This run uses the ASAP7 PDK with modified .lib files. The gates' delay, capacitance and power values were changed, so the results differ from those of the original ASAP7. The other PDK files (.lef, .gds, wire RC) are unchanged.

[src/rtl/sync_load_clear_reg.sv]
// Datapath holding register for operands and status words.
// Sync active-low clear beats sync load; async reset is power-on only.
`timescale 1ns/1ps

module sync_load_clear_reg #(
  parameter int unsigned          WIDTH     = 8,
  parameter logic [WIDTH-1:0]     RESET_VAL = '0
) (
  input  logic             clk,
  input  logic             rst_n,
  input  logic             clear,
  input  logic             load,
  input  logic [WIDTH-1:0] D,
  output logic [WIDTH-1:0] Qout
);

  logic [WIDTH-1:0] q_nxt;
  logic             do_clr;
  logic             do_ld;

  assign do_clr = ~clear;
  assign do_ld  = clear & load;

  // Next-value select; D is only looked at when loading, so X on an
  // unused D never reaches the register.
  always_comb begin
    q_nxt = Qout;
    unique case (1'b1)
      do_clr:  q_nxt = RESET_VAL;
      do_ld:   q_nxt = D;
      default: q_nxt = Qout;
    endcase
  end

  // State register; reset acts immediately, everything else on the edge.
  always_ff @(posedge clk or negedge rst_n) begin
    if (!rst_n) Qout <= RESET_VAL;
    else        Qout <= q_nxt;
  end

endmodule

[config.mk]
export PLATFORM = asap7
export DESIGN_NAME = sync_load_clear_reg
export DESIGN_NICKNAME = d
export VERILOG_FILES = /design/src/rtl/sync_load_clear_reg.sv
export SDC_FILE = /design/constraint.sdc
export NUM_CORES = 1
export LEC_CHECK = 0
export BUFFER_PORTS_ARGS = -buffer_cell BUFx2_ASAP7_75t_R
export CORE_AREA = 2 2 6.1 6.3
export CORNER = TC
export CTS_CLUSTER_SIZE = 40
export DETAILED_ROUTE_END_ITERATION = 8
export DIE_AREA = 0 0 8.1 8.3
export REMOVE_ABC_BUFFERS = 1
export SLEW_MARGIN = 25
export SYNTH_ARGS = -nofsm -noshare
export SYNTH_HDL_FRONTEND = slang
export SYNTH_SLANG_ARGS = --single-unit
export TC_NLDM_LIB_FILES = /design/modified/asap7sc7p5t_AO_RVT_TT_nldm_211120.lib /design/modified/asap7sc7p5t_INVBUF_RVT_TT_nldm_220122.lib /design/modified/asap7sc7p5t_OA_RVT_TT_nldm_211120.lib /design/modified/asap7sc7p5t_SIMPLE_RVT_TT_nldm_211120.lib /design/modified/asap7sc7p5t_SEQ_RVT_TT_nldm_220123.lib
[constraint.sdc]
# times in ps, capacitances in fF
create_clock -name clk -period 90 [get_ports clk]
set_clock_uncertainty 15 [all_clocks]
set_input_delay 9 -clock clk [delete_from_list [all_inputs] [get_ports clk]]
set_output_delay 9 -clock clk [all_outputs]
set_load 0.5 [all_outputs]
[asap7_excerpts/config.mk]
# From asap7/config.mk (excerpt)
# The design's config.mk overrides what is set with ?=.
export DONT_USE_CELLS          = *x1p*_ASAP7* *xp*_ASAP7*
export DONT_USE_CELLS          += SDF* ICG*
export IO_PLACER_H             ?= M4
export IO_PLACER_V             ?= M5
export MIN_ROUTING_LAYER       ?= M2
export MIN_CLK_ROUTING_LAYER   ?= M4
export MAX_ROUTING_LAYER       ?= M7
[asap7_excerpts/tech.lef]
# From asap7/lef/asap7_tech_1x_201209.lef (excerpt)
LAYER M2
  TYPE ROUTING ;
  DIRECTION HORIZONTAL ;
  WIDTH 0.018 ;
  PITCH 0.045 0.036 ;
END M2
LAYER M3
  TYPE ROUTING ;
  DIRECTION VERTICAL ;
  PITCH 0.036 ;
  WIDTH 0.018 ;
END M3
LAYER M4
  TYPE ROUTING ;
  DIRECTION HORIZONTAL ;
  PITCH 0.048 ;
  WIDTH 0.024 ;
END M4
LAYER M5
  TYPE ROUTING ;
  DIRECTION VERTICAL ;
  PITCH 0.048 ;
  WIDTH 0.024 ;
END M5
LAYER M6
  TYPE ROUTING ;
  DIRECTION HORIZONTAL ;
  PITCH 0.064 ;
  WIDTH 0.032 ;
END M6
LAYER M7
  TYPE ROUTING ;
  DIRECTION VERTICAL ;
  PITCH 0.064 ;
  WIDTH 0.032 ;
  TYPE ROUTING ;
  DIRECTION VERTICAL ;
END M7
# From asap7/lef/asap7sc7p5t_28_R_1x_220121a.lef (excerpt)
SITE asap7sc7p5t
  CLASS CORE ;
  SIZE 0.054 BY 0.270 ;
END asap7sc7p5t
[asap7_excerpts/setRC.tcl]
# From asap7/setRC.tcl (excerpt)
# kohm/um and fF/um, for estimates until the routed wires are extracted.
set_layer_rc -layer M2 -resistance 4.62311E-02 -capacitance 1.84542E-01
set_layer_rc -layer M3 -resistance 3.63251E-02 -capacitance 1.53955E-01
set_layer_rc -layer M4 -resistance 2.03083E-02 -capacitance 1.89434E-01
set_layer_rc -layer M5 -resistance 1.93005E-02 -capacitance 1.71593E-01
set_layer_rc -layer M6 -resistance 1.18619E-02 -capacitance 1.76146E-01
set_layer_rc -layer M7 -resistance 1.25311E-02 -capacitance 1.47030E-01
set_wire_rc -signal -resistance 3.23151E-02 -capacitance 1.73323E-01
set_wire_rc -clock -resistance 5.13971E-02 -capacitance 1.44549E-01
[asap7_excerpts/modified/cells.lib]
/* Modified .lib (not the original ASAP7 values) */
/* Excerpt of the modified library that the flow read. Cells: for some kinds of gate, the type with
   the most instances after synthesis (run 1). Some cells of the worst setup path after synthesis
   (run 1) are included. Some of that path's arcs have their delay table, with only the index points
   near the path's slews and loads. Further tables are examples, with their first few index points
   only. All files have the units and conditions of the first. Everything else is left out. */
/* /design/modified/asap7sc7p5t_INVBUF_RVT_TT_nldm_220122.lib (modified) */
library (asap7sc7p5t_INVBUF_RVT_TT_nldm_211120) {
  delay_model : table_lookup;
  capacitive_load_unit (1,ff);
  leakage_power_unit : "1pW";
  time_unit : "1ps";
  voltage_unit : "1V";
  input_threshold_pct_fall : 50;
  input_threshold_pct_rise : 50;
  nom_voltage : 0.7;
  output_threshold_pct_fall : 50;
  output_threshold_pct_rise : 50;
  slew_lower_threshold_pct_fall : 10;
  slew_lower_threshold_pct_rise : 10;
  slew_upper_threshold_pct_fall : 90;
  slew_upper_threshold_pct_rise : 90;
  lu_table_template (delay_template_7x7_x1) {
    variable_1 : input_net_transition;
    variable_2 : total_output_net_capacitance;
  }
  cell (BUFx12f_ASAP7_75t_R) {
    area : 0.26244;
    leakage_power () {
      value : 613.909;
    }
    pin (Y) {
      direction : output;
      function : "A";
      max_capacitance : 368.64;
      timing () {
        related_pin : "A";
        timing_sense : positive_unate;
        timing_type : combinational;
        cell_rise (delay_template_7x7_x1) {
          index_1 ("5, 10");
          index_2 ("5.76, 11.52");
          values ( \
            "9.87103, 11.5539", \
            "11.0246, 12.7056" \
          );
        }
      }
    }
    pin (A) {
      direction : input;
      capacitance : 2.29602;
      rise_capacitance : 2.29602;
      fall_capacitance : 2.29458;
    }
  }
  cell (INVx1_ASAP7_75t_R) {
    area : 0.04374;
    leakage_power () {
      value : 48.0893;
    }
    pin (Y) {
      direction : output;
      function : "!A";
      max_capacitance : 46.08;
      timing () {
        related_pin : "A";
        timing_sense : negative_unate;
        timing_type : combinational;
        cell_rise (delay_template_7x7_x1) {
          index_1 ("5, 10, 20");
          index_2 ("0.72, 1.44, 2.88");
          values ( \
            "3.79893, 5.41269, 8.56653", \
            "4.78465, 6.38875, 9.5221", \
            "6.37626, 8.39773, 11.6405" \
          );
        }
      }
    }
    pin (A) {
      direction : input;
      capacitance : 0.619928;
      rise_capacitance : 0.619928;
      fall_capacitance : 0.619647;
    }
  }
}
/* /design/modified/asap7sc7p5t_OA_RVT_TT_nldm_211120.lib (modified) */
library (asap7sc7p5t_OA_RVT_TT_nldm_211120) {
  lu_table_template (delay_template_7x7_x1) {
    variable_1 : input_net_transition;
    variable_2 : total_output_net_capacitance;
  }
  power_lut_template (power_template_7x7_x1) {
    variable_1 : input_transition_time;
    variable_2 : total_output_net_capacitance;
  }
  cell (OA21x2_ASAP7_75t_R) {
    area : 0.10206;
    leakage_power () {
      value : 138.701;
    }
    pin (Y) {
      direction : output;
      function : "(A1 * B) + (A2 * B)";
      max_capacitance : 92.16;
      timing () {
        related_pin : "A2";
        timing_sense : positive_unate;
        timing_type : combinational;
        cell_rise (delay_template_7x7_x1) {
          index_1 ("5, 10");
          index_2 ("1.44, 2.88, 5.76");
          values ( \
            "13.3177, 15.7048, 19.8407", \
            "14.2733, 16.6613, 20.7953" \
          );
        }
      }
      internal_power () {
        related_pin : "B";
        when : "(!A1 * A2)";
        rise_power (power_template_7x7_x1) {
          index_1 ("5, 10, 20");
          index_2 ("1.44, 2.88, 5.76");
          values ( \
            "0.264313, 0.277086, 0.290045", \
            "0.258678, 0.271066, 0.284356", \
            "0.252311, 0.258045, 0.27248" \
          );
        }
      }
    }
    pin (A1) {
      direction : input;
      capacitance : 0.460388;
      rise_capacitance : 0.45413;
      fall_capacitance : 0.460388;
    }
    pin (A2) {
      direction : input;
      capacitance : 0.48546;
      rise_capacitance : 0.484657;
      fall_capacitance : 0.48546;
    }
    pin (B) {
      direction : input;
      capacitance : 0.475303;
      rise_capacitance : 0.475303;
      fall_capacitance : 0.469042;
    }
  }
}
/* /design/modified/asap7sc7p5t_SIMPLE_RVT_TT_nldm_211120.lib (modified) */
library (asap7sc7p5t_SIMPLE_RVT_TT_nldm_211120) {
  lu_table_template (delay_template_7x7_x1) {
    variable_1 : input_net_transition;
    variable_2 : total_output_net_capacitance;
  }
  power_lut_template (power_template_7x7_x1) {
    variable_1 : input_transition_time;
    variable_2 : total_output_net_capacitance;
  }
  cell (AND2x2_ASAP7_75t_R) {
    area : 0.08748;
    leakage_power () {
      value : 77.8887;
    }
    pin (Y) {
      direction : output;
      function : "(A * B)";
      max_capacitance : 92.16;
      timing () {
        related_pin : "A";
        timing_sense : positive_unate;
        timing_type : combinational;
        cell_rise (delay_template_7x7_x1) {
          index_1 ("5, 10");
          index_2 ("1.44, 2.88, 5.76");
          values ( \
            "10.5957, 12.5495, 15.9441", \
            "11.2561, 13.2041, 16.6118" \
          );
        }
      }
    }
    pin (A) {
      direction : input;
      capacitance : 0.541325;
      rise_capacitance : 0.541325;
      fall_capacitance : 0.526515;
    }
    pin (B) {
      direction : input;
      capacitance : 0.589481;
      rise_capacitance : 0.589148;
      fall_capacitance : 0.589481;
    }
  }
  cell (NOR2x1_ASAP7_75t_R) {
    area : 0.08748;
    leakage_power () {
      value : 43.4933;
    }
    pin (Y) {
      direction : output;
      function : "(!A * !B)";
      max_capacitance : 46.08;
      timing () {
        related_pin : "A";
        timing_sense : negative_unate;
        timing_type : combinational;
        cell_rise (delay_template_7x7_x1) {
          index_1 ("5, 10, 20");
          index_2 ("0.72, 1.44");
          values ( \
            "7.21701, 9.39869", \
            "8.38622, 10.5851", \
            "10.2426, 12.6894" \
          );
        }
      }
      internal_power () {
        related_pin : "B";
        rise_power (power_template_7x7_x1) {
          index_1 ("5, 10, 20");
          index_2 ("0.72, 1.44");
          values ( \
            "0.417388, 0.425568", \
            "0.404156, 0.416742", \
            "0.39507, 0.401776" \
          );
        }
      }
    }
    pin (A) {
      direction : input;
      capacitance : 0.991346;
      rise_capacitance : 0.954106;
      fall_capacitance : 0.991346;
    }
    pin (B) {
      direction : input;
      capacitance : 1.00701;
      rise_capacitance : 1.00701;
      fall_capacitance : 1.00456;
    }
  }
  cell (TIEHIx1_ASAP7_75t_R) {
    area : 0.04374;
    leakage_power () {
      value : 0.569941;
    }
    pin (H) {
      direction : output;
      function : "1";
    }
  }
}
/* /design/modified/asap7sc7p5t_SEQ_RVT_TT_nldm_220123.lib (modified) */
library (asap7sc7p5t_SEQ_RVT_TT_nldm_220123) {
  lu_table_template (delay_template_7x7) {
    variable_1 : input_net_transition;
    variable_2 : total_output_net_capacitance;
  }
  power_lut_template (passive_power_template_7x1) {
    variable_1 : input_transition_time;
  }
  cell (DFFASRHQNx1_ASAP7_75t_R) {
    area : 0.37908;
    leakage_power () {
      value : 230.844;
    }
    pin (QN) {
      direction : output;
      function : "IQN";
      max_capacitance : 46.08;
      timing () {
        related_pin : "CLK";
        timing_sense : non_unate;
        timing_type : rising_edge;
        cell_fall (delay_template_7x7) {
          index_1 ("5, 10");
          index_2 ("1.44, 2.88");
          values ( \
            "31.3918, 36.2967", \
            "32.3233, 37.2305" \
          );
        }
      }
    }
    pin (CLK) {
      direction : input;
      capacitance : 0.546221;
      rise_capacitance : 0.546221;
      fall_capacitance : 0.544093;
      internal_power () {
        when : "(!D * !RESETN * !SETN * !QN)";
        rise_power (passive_power_template_7x1) {
          index_1 ("5, 10, 20");
          values ( \
            "0.509997, 0.504446, 0.495125" \
          );
        }
      }
    }
    pin (D) {
      direction : input;
      capacitance : 0.662781;
      rise_capacitance : 0.662781;
      fall_capacitance : 0.659331;
    }
    pin (RESETN) {
      direction : input;
      capacitance : 0.872952;
      rise_capacitance : 0.872952;
      fall_capacitance : 0.870042;
    }
    pin (SETN) {
      direction : input;
      capacitance : 1.27375;
      rise_capacitance : 1.27114;
      fall_capacitance : 1.27375;
    }
    ff (IQN,IQNN) {
      clear : "!SETN";
      clocked_on : "CLK";
      next_state : "!D";
      preset : "!RESETN";
    }
  }
}
(results with the modified .lib)
* Word level (Yosys, flattened, before mapping)
Cells that the tools add are included.
Storage, ports and cells: register bits after elaboration 8, output and inout bits 8, logic and storage cells 5
Cells by class: muxes and demuxes 1, bitwise logic cells 2, reductions and logical operators 1
Operator list (count):
- 8-bit case mux with 2 select lines | 1
- 2-bit nonzero test | 1
- 1-bit AND | 1
- 1-bit inverter | 1

* Logic depth before layout (Yosys ltp)
Gate-level depths: netlist (run 1).
depth after elaboration 2, mapped depth 3, gate-level depth less buffers 2

* Worst setup path before layout (run 1)
OpenSTA, ideal clock, no wires.
kind register to register, from register Qout[0] (netlist name), to register Qout[0], setup time 9.9 ps, arrival 52.2 ps, setup slack 12.9 ps, stages on the path, launching flop included 3, clock period less this slack 77.1 ps, cells stage by stage DFFASRHQNx1 > NOR2x1 > OA21x2
RTL lines:
- end signal: assignment | line 38 | else Qout <= q_nxt;
- end: declaration | line 14 | output logic [WIDTH-1:0] Qout

* Worst setup path after layout (run 1)
from register Qout[2], to output port Qout[2]
No word-level cell between the ends.

* The excerpt's cells in the synthesized netlist (run 1)
Instances and area:
- DFFASRHQNx1 | count 8, area of all instances 3.033 um^2
- OA21x2 | count 8, area of all instances 0.816 um^2
- NOR2x1 | count 8, area of all instances 0.700 um^2
- INVx1 | count 8, area of all instances 0.350 um^2
- AND2x2 | count 6, area of all instances 0.525 um^2
- BUFx12f | count 1, area of all instances 0.262 um^2
- TIEHIx1 | count 1, area of all instances 0.044 um^2
- types not in the excerpt (1) | count 2, area of all instances 0.292 um^2
- all cells | count 42, area of all instances 6.022 um^2

* Cell delays on the worst setup path before layout (run 1)
OpenSTA, ideal clock, no wires.
Start of the path: kind register to register, clock arrival at the launching flip-flop 0.0 ps
Arc by arc:
- DFFASRHQNx1 | timing arc CLK -> QN, transitions rise -> fall, input slew 0.0 ps, fanout 2, load 1.61 fF, arc delay 31.0 ps, output arrival 31.0 ps
- NOR2x1 | timing arc A -> Y, transitions fall -> rise, input slew 15.7 ps, fanout 1, load 0.48 fF, arc delay 8.7 ps, output arrival 39.7 ps
- OA21x2 | timing arc A2 -> Y, transitions rise -> rise, input slew 7.6 ps, fanout 1, load 0.66 fF, arc delay 12.5 ps, output arrival 52.2 ps
End of the path: arrival 52.2 ps, data required time 65.1 ps, setup slack 12.9 ps

(results with the modified .lib)
==> summary.md, run 1 <==
| Metric | Value |
|---|---|
| Status | `finished with violations` |
| Failing checks | `negative setup slack` |
| Nets | `roughly 110` |
| DP Cell Count | `between 90 and 100` |
| Fin. Hold Viols | `0` |
| Fin cells | `between 100 and 150` |
| Post-place setup slack | `0.4134 ps` |
| CTS Buf Count | `3` |
| Sequential share of the synthesized area | `roughly 50%` |
| Final instance area | `around 10 um2` |
| Post-Synthesis Cell Area | `6.022 um2` |
| Wire per inst | `around 1.1 um` |
| Final WL | `about 130 um` |
| Clock Tree Root | `BUFx2` |
| Setup violators final | `10` |
| Worst path required time | `approximately 66 ps` |
| Footprint of the multi-input gates | `~2.3 um2` |
| WS Path Type | `reg -> out` |
| P_leak | `5.968 nW` |
| Syn Area/Cell | `roughly 0.14 um2` |
| CP max stage cell | `DFFASRHQNx1` |
| First-pass GRT wire length | `roughly 210 um` |
| Max-slew violation count | `0` |
| Die Ht | `8.300 um` |
| Total track usage | `2.540%` |
| Post-Syn Instances | `between 40 and 50` |
| Num rows | `15` |
| Maxcap violations | `0` |
| Detailed Routing Iterations Pass 1 | `2` |
| Worst r2r src | `Qout[2]` |
| Max reg flops | `8` |
| Placed instance area | `8.325 um2` |
| Clk slew on worst S/H paths | `roughly 11 ps` |
| Number of diodes | `0` |
| Max Clock Freq | `10.48 GHz` |
| Worst Tran Pin Value | `between 40 and 50 ps` |
| Final period util | `106.0%` |
| Remaining antenna violation count | `0` |
| FILL cells | `94` |
| Relative slew slack | `between 80 and 90%` |
| Worst flop-to-flop path endpoint | `Qout[2]` |
| Die area | `67.23 um2` |
| Drc violations | `0` |
| CP Cell Sequence | `INVx1, BUFx3` |
| Maximum fanout along the worst path | `2` |
| M4 Wirelength | `12 um` |
| DR iter-0 viols | `9` |
| Die width | `a little over 8 um` |
| Post-DP HPWL | `98.80 um` |
| Vias/cell | `4.050` |
| Maximum vdd drop | `roughly 7.2 mV` |
| M2 Wirelength | `between 40 and 50 um` |
| I/O pin count | `20` |
| Synth Warn # | `1` |
| Skew-Pair Late Insertion Delay | `approximately 23 ps` |
| Seq cells post-synth | `8` |
| Final setup margin | `-5.444 ps` |
| Clock Tree Buf Depth | `2` |
| TritonCTS clock tree | `built` |
| M3 Wirelength | `62 um` |
| Worst Hold Slack | `1.318 ps` |
| Largest register by flop count | `Qout` |
| Type of destination of the critical path | `output pin` |
| CTS sink cnt | `8` |
| Hold Path Class | `in -> async` |
| Reg2reg setup slack | `-0.1 ps` |
| Core area | `~16 um2` |
| Reg2reg path depth | `3` |
| Top Registers | `Qout (8)` |
| Area Growth Syn to Fin | `71.17%` |
| Vias in the first global route | `between 400 and 500` |
| Arr. time, crit path | `between 70 and 80 ps` |
| Unrepaired setup endpoints after global routing | `true` |
| Largest net degree at the start of global routing | `17` |
| PortBufs | `19` |
| Tmin final | `about 95 ps` |
| Share of cells above drive strength 1 | `between 60% and 70%` |
| Via Count | `490` |
| Cell area power density | `29200 nW/um2` |
| GRT overflow | `0` |
| Synth unique cells | `8` |
| RePlAce Congestion | `0.4726` |
| H-tree levels | `1` |
| CP startpoint kind | `flop` |
| CP peak stage delay | `approximately 33 ps` |
| FF/Latch Area | `around 3.0 um2` |
| Initial cell density of the core | `approximately 37%` |
| Total power | `~0.00030 W` |
-- per-stage QoR --
stage               util [%]  setup TNS, ps
floorplan                  -              0
global placement       51.44              0
detailed placement     51.44              0
CTS                    63.69         -40.95
global route           63.69         -77.62
finish                 63.69         -38.60
-- cell usage in the layout (no fill, tap or decap) --
master,synthesis,layout
BUFx3,0,16
TIEHIx1,1,8
NOR2x1,8,8
AND2x4,2,2
BUFx2,0,27
DFFASRHQNx1,8,8
OA21x2,8,8
AND2x2,6,6
INVx1,8,8
-- cells by family (layout without fill, tap and decap cells) --
group	count (synthesis)	after routing	share of synthesized area, %
AO/OA/AOI/OAI	8	8	13.56
AND/OR/NAND/NOR	16	16	25.18
other	1	8	0.7264
buffers and inverters	9	51	10.17
flip-flops	8	8	50.36
-- metal layers --
layer / share of wire (%) / global-route usage, %
M6: 0 / 0
M7: 0 / 0
M4: 9.0 / 1.320
M2: 33 / 4.223
M3: 46 / 4.875
M5: 10 / 2.178
-- cell type report --
class / count / share of cell area, %
Clock buffer: 3 / 2.122
Tie cell: 8 / 3.395
Tap cell: 30 / 8.487
Inverter: 8 / 3.395
Multi-Input combinational cell: 24 / 22.63
Sequential cell: 8 / 29.42
Timing Repair Buffer: 40 / 30.55
-- Yosys cell counts, drive strengths merged --
master	instances	area (um2)
BUF	1	0.2624
DFFASRHQN	8	3.033
OA21	8	0.8165
AND2	8	0.8165
INV	8	0.3499
NOR2	8	0.6998
TIEHI	1	0.04374
-- critical path, delay by kind of cell (launching register included) --
| family | cells | cell delay, ps |
|---|---|---|
| DFF | 1 | 33 |
| buffers and inverters | 2 | 15 |
-- what timing repair did --
item                                   in CTS  in global routing
setup endpoints to repair                   8                 16
resized for setup                           8                  0
hold buffers                               13                  0
endpoints found under the hold margin      16                  0
setup buffers                               8                  0
-- how the worst max path moves through the flow --
stage	start	endpoint	slack, ps	cells past startpoint
floorplan	Qout[0]	Qout[0]	13	2
global placement	load	Qout[3]	1	3
detailed placement	load	Qout[4]	0.4	3
CTS	Qout[2]	Qout[2]	-6	2
global route	Qout[5]	Qout[5]	-9	2
finish	Qout[2]	Qout[2]	-5	2
-- power breakdown --
group	leakage [nW]	internal (W)	switching [W]	total [W]
Clock	0.153	0.0000425	0.0000371	0.0000796
Combinational	4.83	0.0000503	0.0000237	0.0000741
Sequential	0.984	0.000144	0.00000320	0.000147
Total	5.97	0.000237	0.0000641	0.000301
Power figures use the tool's default switching activity.
==> inputs of run 2 (changes only) <==
--- a/config.mk
+++ b/config.mk
@@ -11,6 +11,8 @@
 export CTS_CLUSTER_SIZE = 40
 export DETAILED_ROUTE_END_ITERATION = 8
 export DIE_AREA = 0 0 8.1 8.3
+export GPL_TIMING_DRIVEN = 1
+export PLACE_DENSITY_LB_ADDON = 0.3
 export REMOVE_ABC_BUFFERS = 1
 export SLEW_MARGIN = 25
 export SYNTH_ARGS = -nofsm -noshare
(results with the modified .lib)
==> run 2 against run 1 <==
  * The run still ends with negative setup slack unresolved
  * Global-route usage up 0.51 points
  * Maximum frequency decreased by 1.7%
  * Sequential cell count unchanged
  * Sequential power about the same
  * Highest routed layer unchanged
  * Non-clock buffer count stayed put
  * Core utilization unchanged
  * Die area stayed put
  * Combinational power rose by 0.8%
  * Setup slack got worse by 1.7 ps
  * Count of clock-buffer cells in the layout unchanged
==> summary.md, run 2 (synthesized netlist as in run 1, its figures left out) <==
| Metric | Value |
|---|---|
| Status | `finished with violations` |
| Failing checks | `negative setup slack` |
| Skew-Pair Late Insertion Delay | `24 ps (about the same)` |
| Num rows | `15 (unchanged)` |
| M2 Wirelength | `46 um (+4.5%)` |
| Maximum fanout along the worst path | `2 (unchanged)` |
| Max-slew violation count | `0 (unchanged)` |
| Final WL | `155 um (+16%)` |
| Worst Tran Pin Value | `49.94 ps (+0.8647 ps)` |
| Top Registers | `Qout (8)` |
| Number of diodes | `0 (unchanged)` |
| Area Growth Syn to Fin | `71.17% (unchanged)` |
| Core area | `16.18 um2 (unchanged)` |
| TritonCTS clock tree | `built` |
| Worst r2r src | `Qout[0]` |
| Commonest non-fill, non-tap cell in the layout | `BUFx2` |
| Share of cells above drive strength 1 | `64.84% (unchanged)` |
| Largest net degree at the start of global routing | `17 (unchanged)` |
| CTS Buf Count | `3 (unchanged)` |
| Vias/cell | `4.165 (+2.9%)` |
| Detailed Routing Iterations Pass 1 | `2 (unchanged)` |
| GRT overflow | `0 (unchanged)` |
| CP Cell Sequence | `INVx1, BUFx3` |
| M4 Wirelength | `12 um (unchanged)` |
| Final period util | `107.9% (+1.8 points)` |
| Post-DP HPWL | `101.1 um (+2.3%)` |
| Largest register by flop count | `Qout` |
| Die width | `8.100 um (unchanged)` |
| Tmin final | `97.09 ps (+1.651 ps)` |
| Vias in the first global route | `554 (+13%)` |
| Drc violations | `0 (unchanged)` |
| Max reg flops | `8 (unchanged)` |
| Cell area power density | `29700 nW/um2 (+1.7%)` |
| Maxcap violations | `0 (unchanged)` |
| WS Path Type | `reg -> out` |
| Nets | `105 (unchanged)` |
| RePlAce Congestion | `0.4653 (-1.5%)` |
| Clk slew on worst S/H paths | `12 ps (about the same)` |
| CP Launch Point | `Qout[1]` |
| Unrepaired setup endpoints after global routing | `true` |
| Remaining antenna violation count | `0 (unchanged)` |
| Wire per inst | `1.281 um (+16%)` |
| CP peak stage delay | `33 ps (about the same)` |
| Arr. time, crit path | `73 ps (+2 ps)` |
| Total track usage | `3.052% (+0.51 points)` |
| Maximum vdd drop | `7.276 mV (+0.35%)` |
| Setup violators final | `13 (+3)` |
| CP startpoint kind | `flop` |
| Die Ht | `8.300 um (unchanged)` |
| Worst Hold Slack | `0.6364 ps (-0.6813 ps)` |
| Most frequent cells in the layout | `BUFx2, BUFx3` |
| First-pass GRT wire length | `254 um (+19%)` |
| Clock Tree Buf Depth | `2 (unchanged)` |
| Worst path required time | `66 ps (about the same)` |
| Hold Path Class | `in -> async` |
| Top delay family on crit path | `flip-flops` |
| Relative slew slack | `84.39% (-0.27 points)` |
| P_leak | `5.968 nW (about the same)` |
| Clock Tree Root | `BUFx2` |
| Max Clock Freq | `10.30 GHz (-1.7%)` |
| Initial cell density of the core | `37.21% (unchanged)` |
| Die area | `67.23 um2 (unchanged)` |
| H-tree levels | `1 (unchanged)` |
| Final TNS setup | `-51.35 ps (-12.75 ps)` |
| I/O pin count | `20 (unchanged)` |
| Final setup margin | `-7.095 ps (-1.651 ps)` |
| Fin. Hold Viols | `0 (unchanged)` |
| Type of destination of the critical path | `output pin` |
| PortBufs | `19 (unchanged)` |
| DR iter-0 viols | `3 (-6)` |
| WP buf/inv | `2 (unchanged)` |
| Via Count | `504 (+2.9%)` |
| M3 Wirelength | `76 um (+23%)` |
| CTS sink cnt | `8 (unchanged)` |
| CP max stage cell | `DFFASRHQNx1` |
| FILL cells | `92 (-2.1%)` |
[run 2: cell counts in the layout (fill, tap and decap cells not counted)]
Identical to the previous run, type by type.
[run 2: timing repair]
action / in CTS / in global routing
endpoints found under the setup margin: 8 / 16
hold buffers: 13 / 0
pin swaps: 0 / 1
hold endpoints to repair: 16 / 0
setup buffers: 8 / 0
gates resized for setup: 8 / 0
[run 2: worst register-to-register path, stage delays in order, from the launching register on]
cell	delay (ps)
DFFASRHQNx1	33
BUFx3	13
NOR2x1	7
OA21x2	14
[run 2: final cells by class]
class | instances | area [um2] | area share [%]
multi-input combinational | 24 | 2.333 | 22.63
clock buffer | 3 | 0.2187 | 2.122
timing repair buffer | 40 | 3.149 | 30.55
inverter | 8 | 0.3499 | 3.395
sequential | 8 | 3.033 | 29.42
tap | 30 | 0.8748 | 8.487
tie | 8 | 0.3499 | 3.395
[run 2: layer usage]
layer  GRT usage [%]  vias to the layer above  part of all wire (%)
M1                 -                      214                     -
M2             4.745                      249                    30
M3             6.267                       28                    49
M4             1.140                       13                   7.7
M5             2.925                        0                    12
M6                 0                        0                     0
M7                 0                        -                     0
[run 2: stage by stage]
step                      setup WS, ps  utilization [%]  instances  power [W]  instance area (um2)
final                           -7.095            63.69        121  0.0003062                10.31
after global routing            -10.36            63.69        121  0.0003147                10.31
after CTS                       -6.685            63.69        121  0.0003052                10.31
after detailed placement        0.5321            51.44         97  0.0002006                8.325
after global placement           1.248            51.44         97  0.0002000                8.325
after floorplan                  12.86                -         48  0.0001748                6.065
[run 2: worst paths after layout]
| kind | to | slack [ps] | cells after the start |
|---|---|---|---|
| setup reg to reg | Qout[0] | -0.9 | 3 |
| hold / removal | Qout[4] | 0.6 | 4 |
| max in group asynchronous | Qout[3] | 49 | 4 |
| hold reg to reg | Qout[7] | 39 | 3 |
| setup / recovery | Qout[1] | -7 | 2 |
| min in group clk | Qout[0] | 5 | 4 |
[run 2: power by group]
part	internal [W]	switching, W	total (W)	leakage [nW]
registers	0.000144	0.00000337	0.000147	0.984
clock network	0.0000426	0.0000416	0.0000842	0.153
logic	0.0000503	0.0000244	0.0000747	4.83
total	0.000237	0.0000693	0.000306	5.97
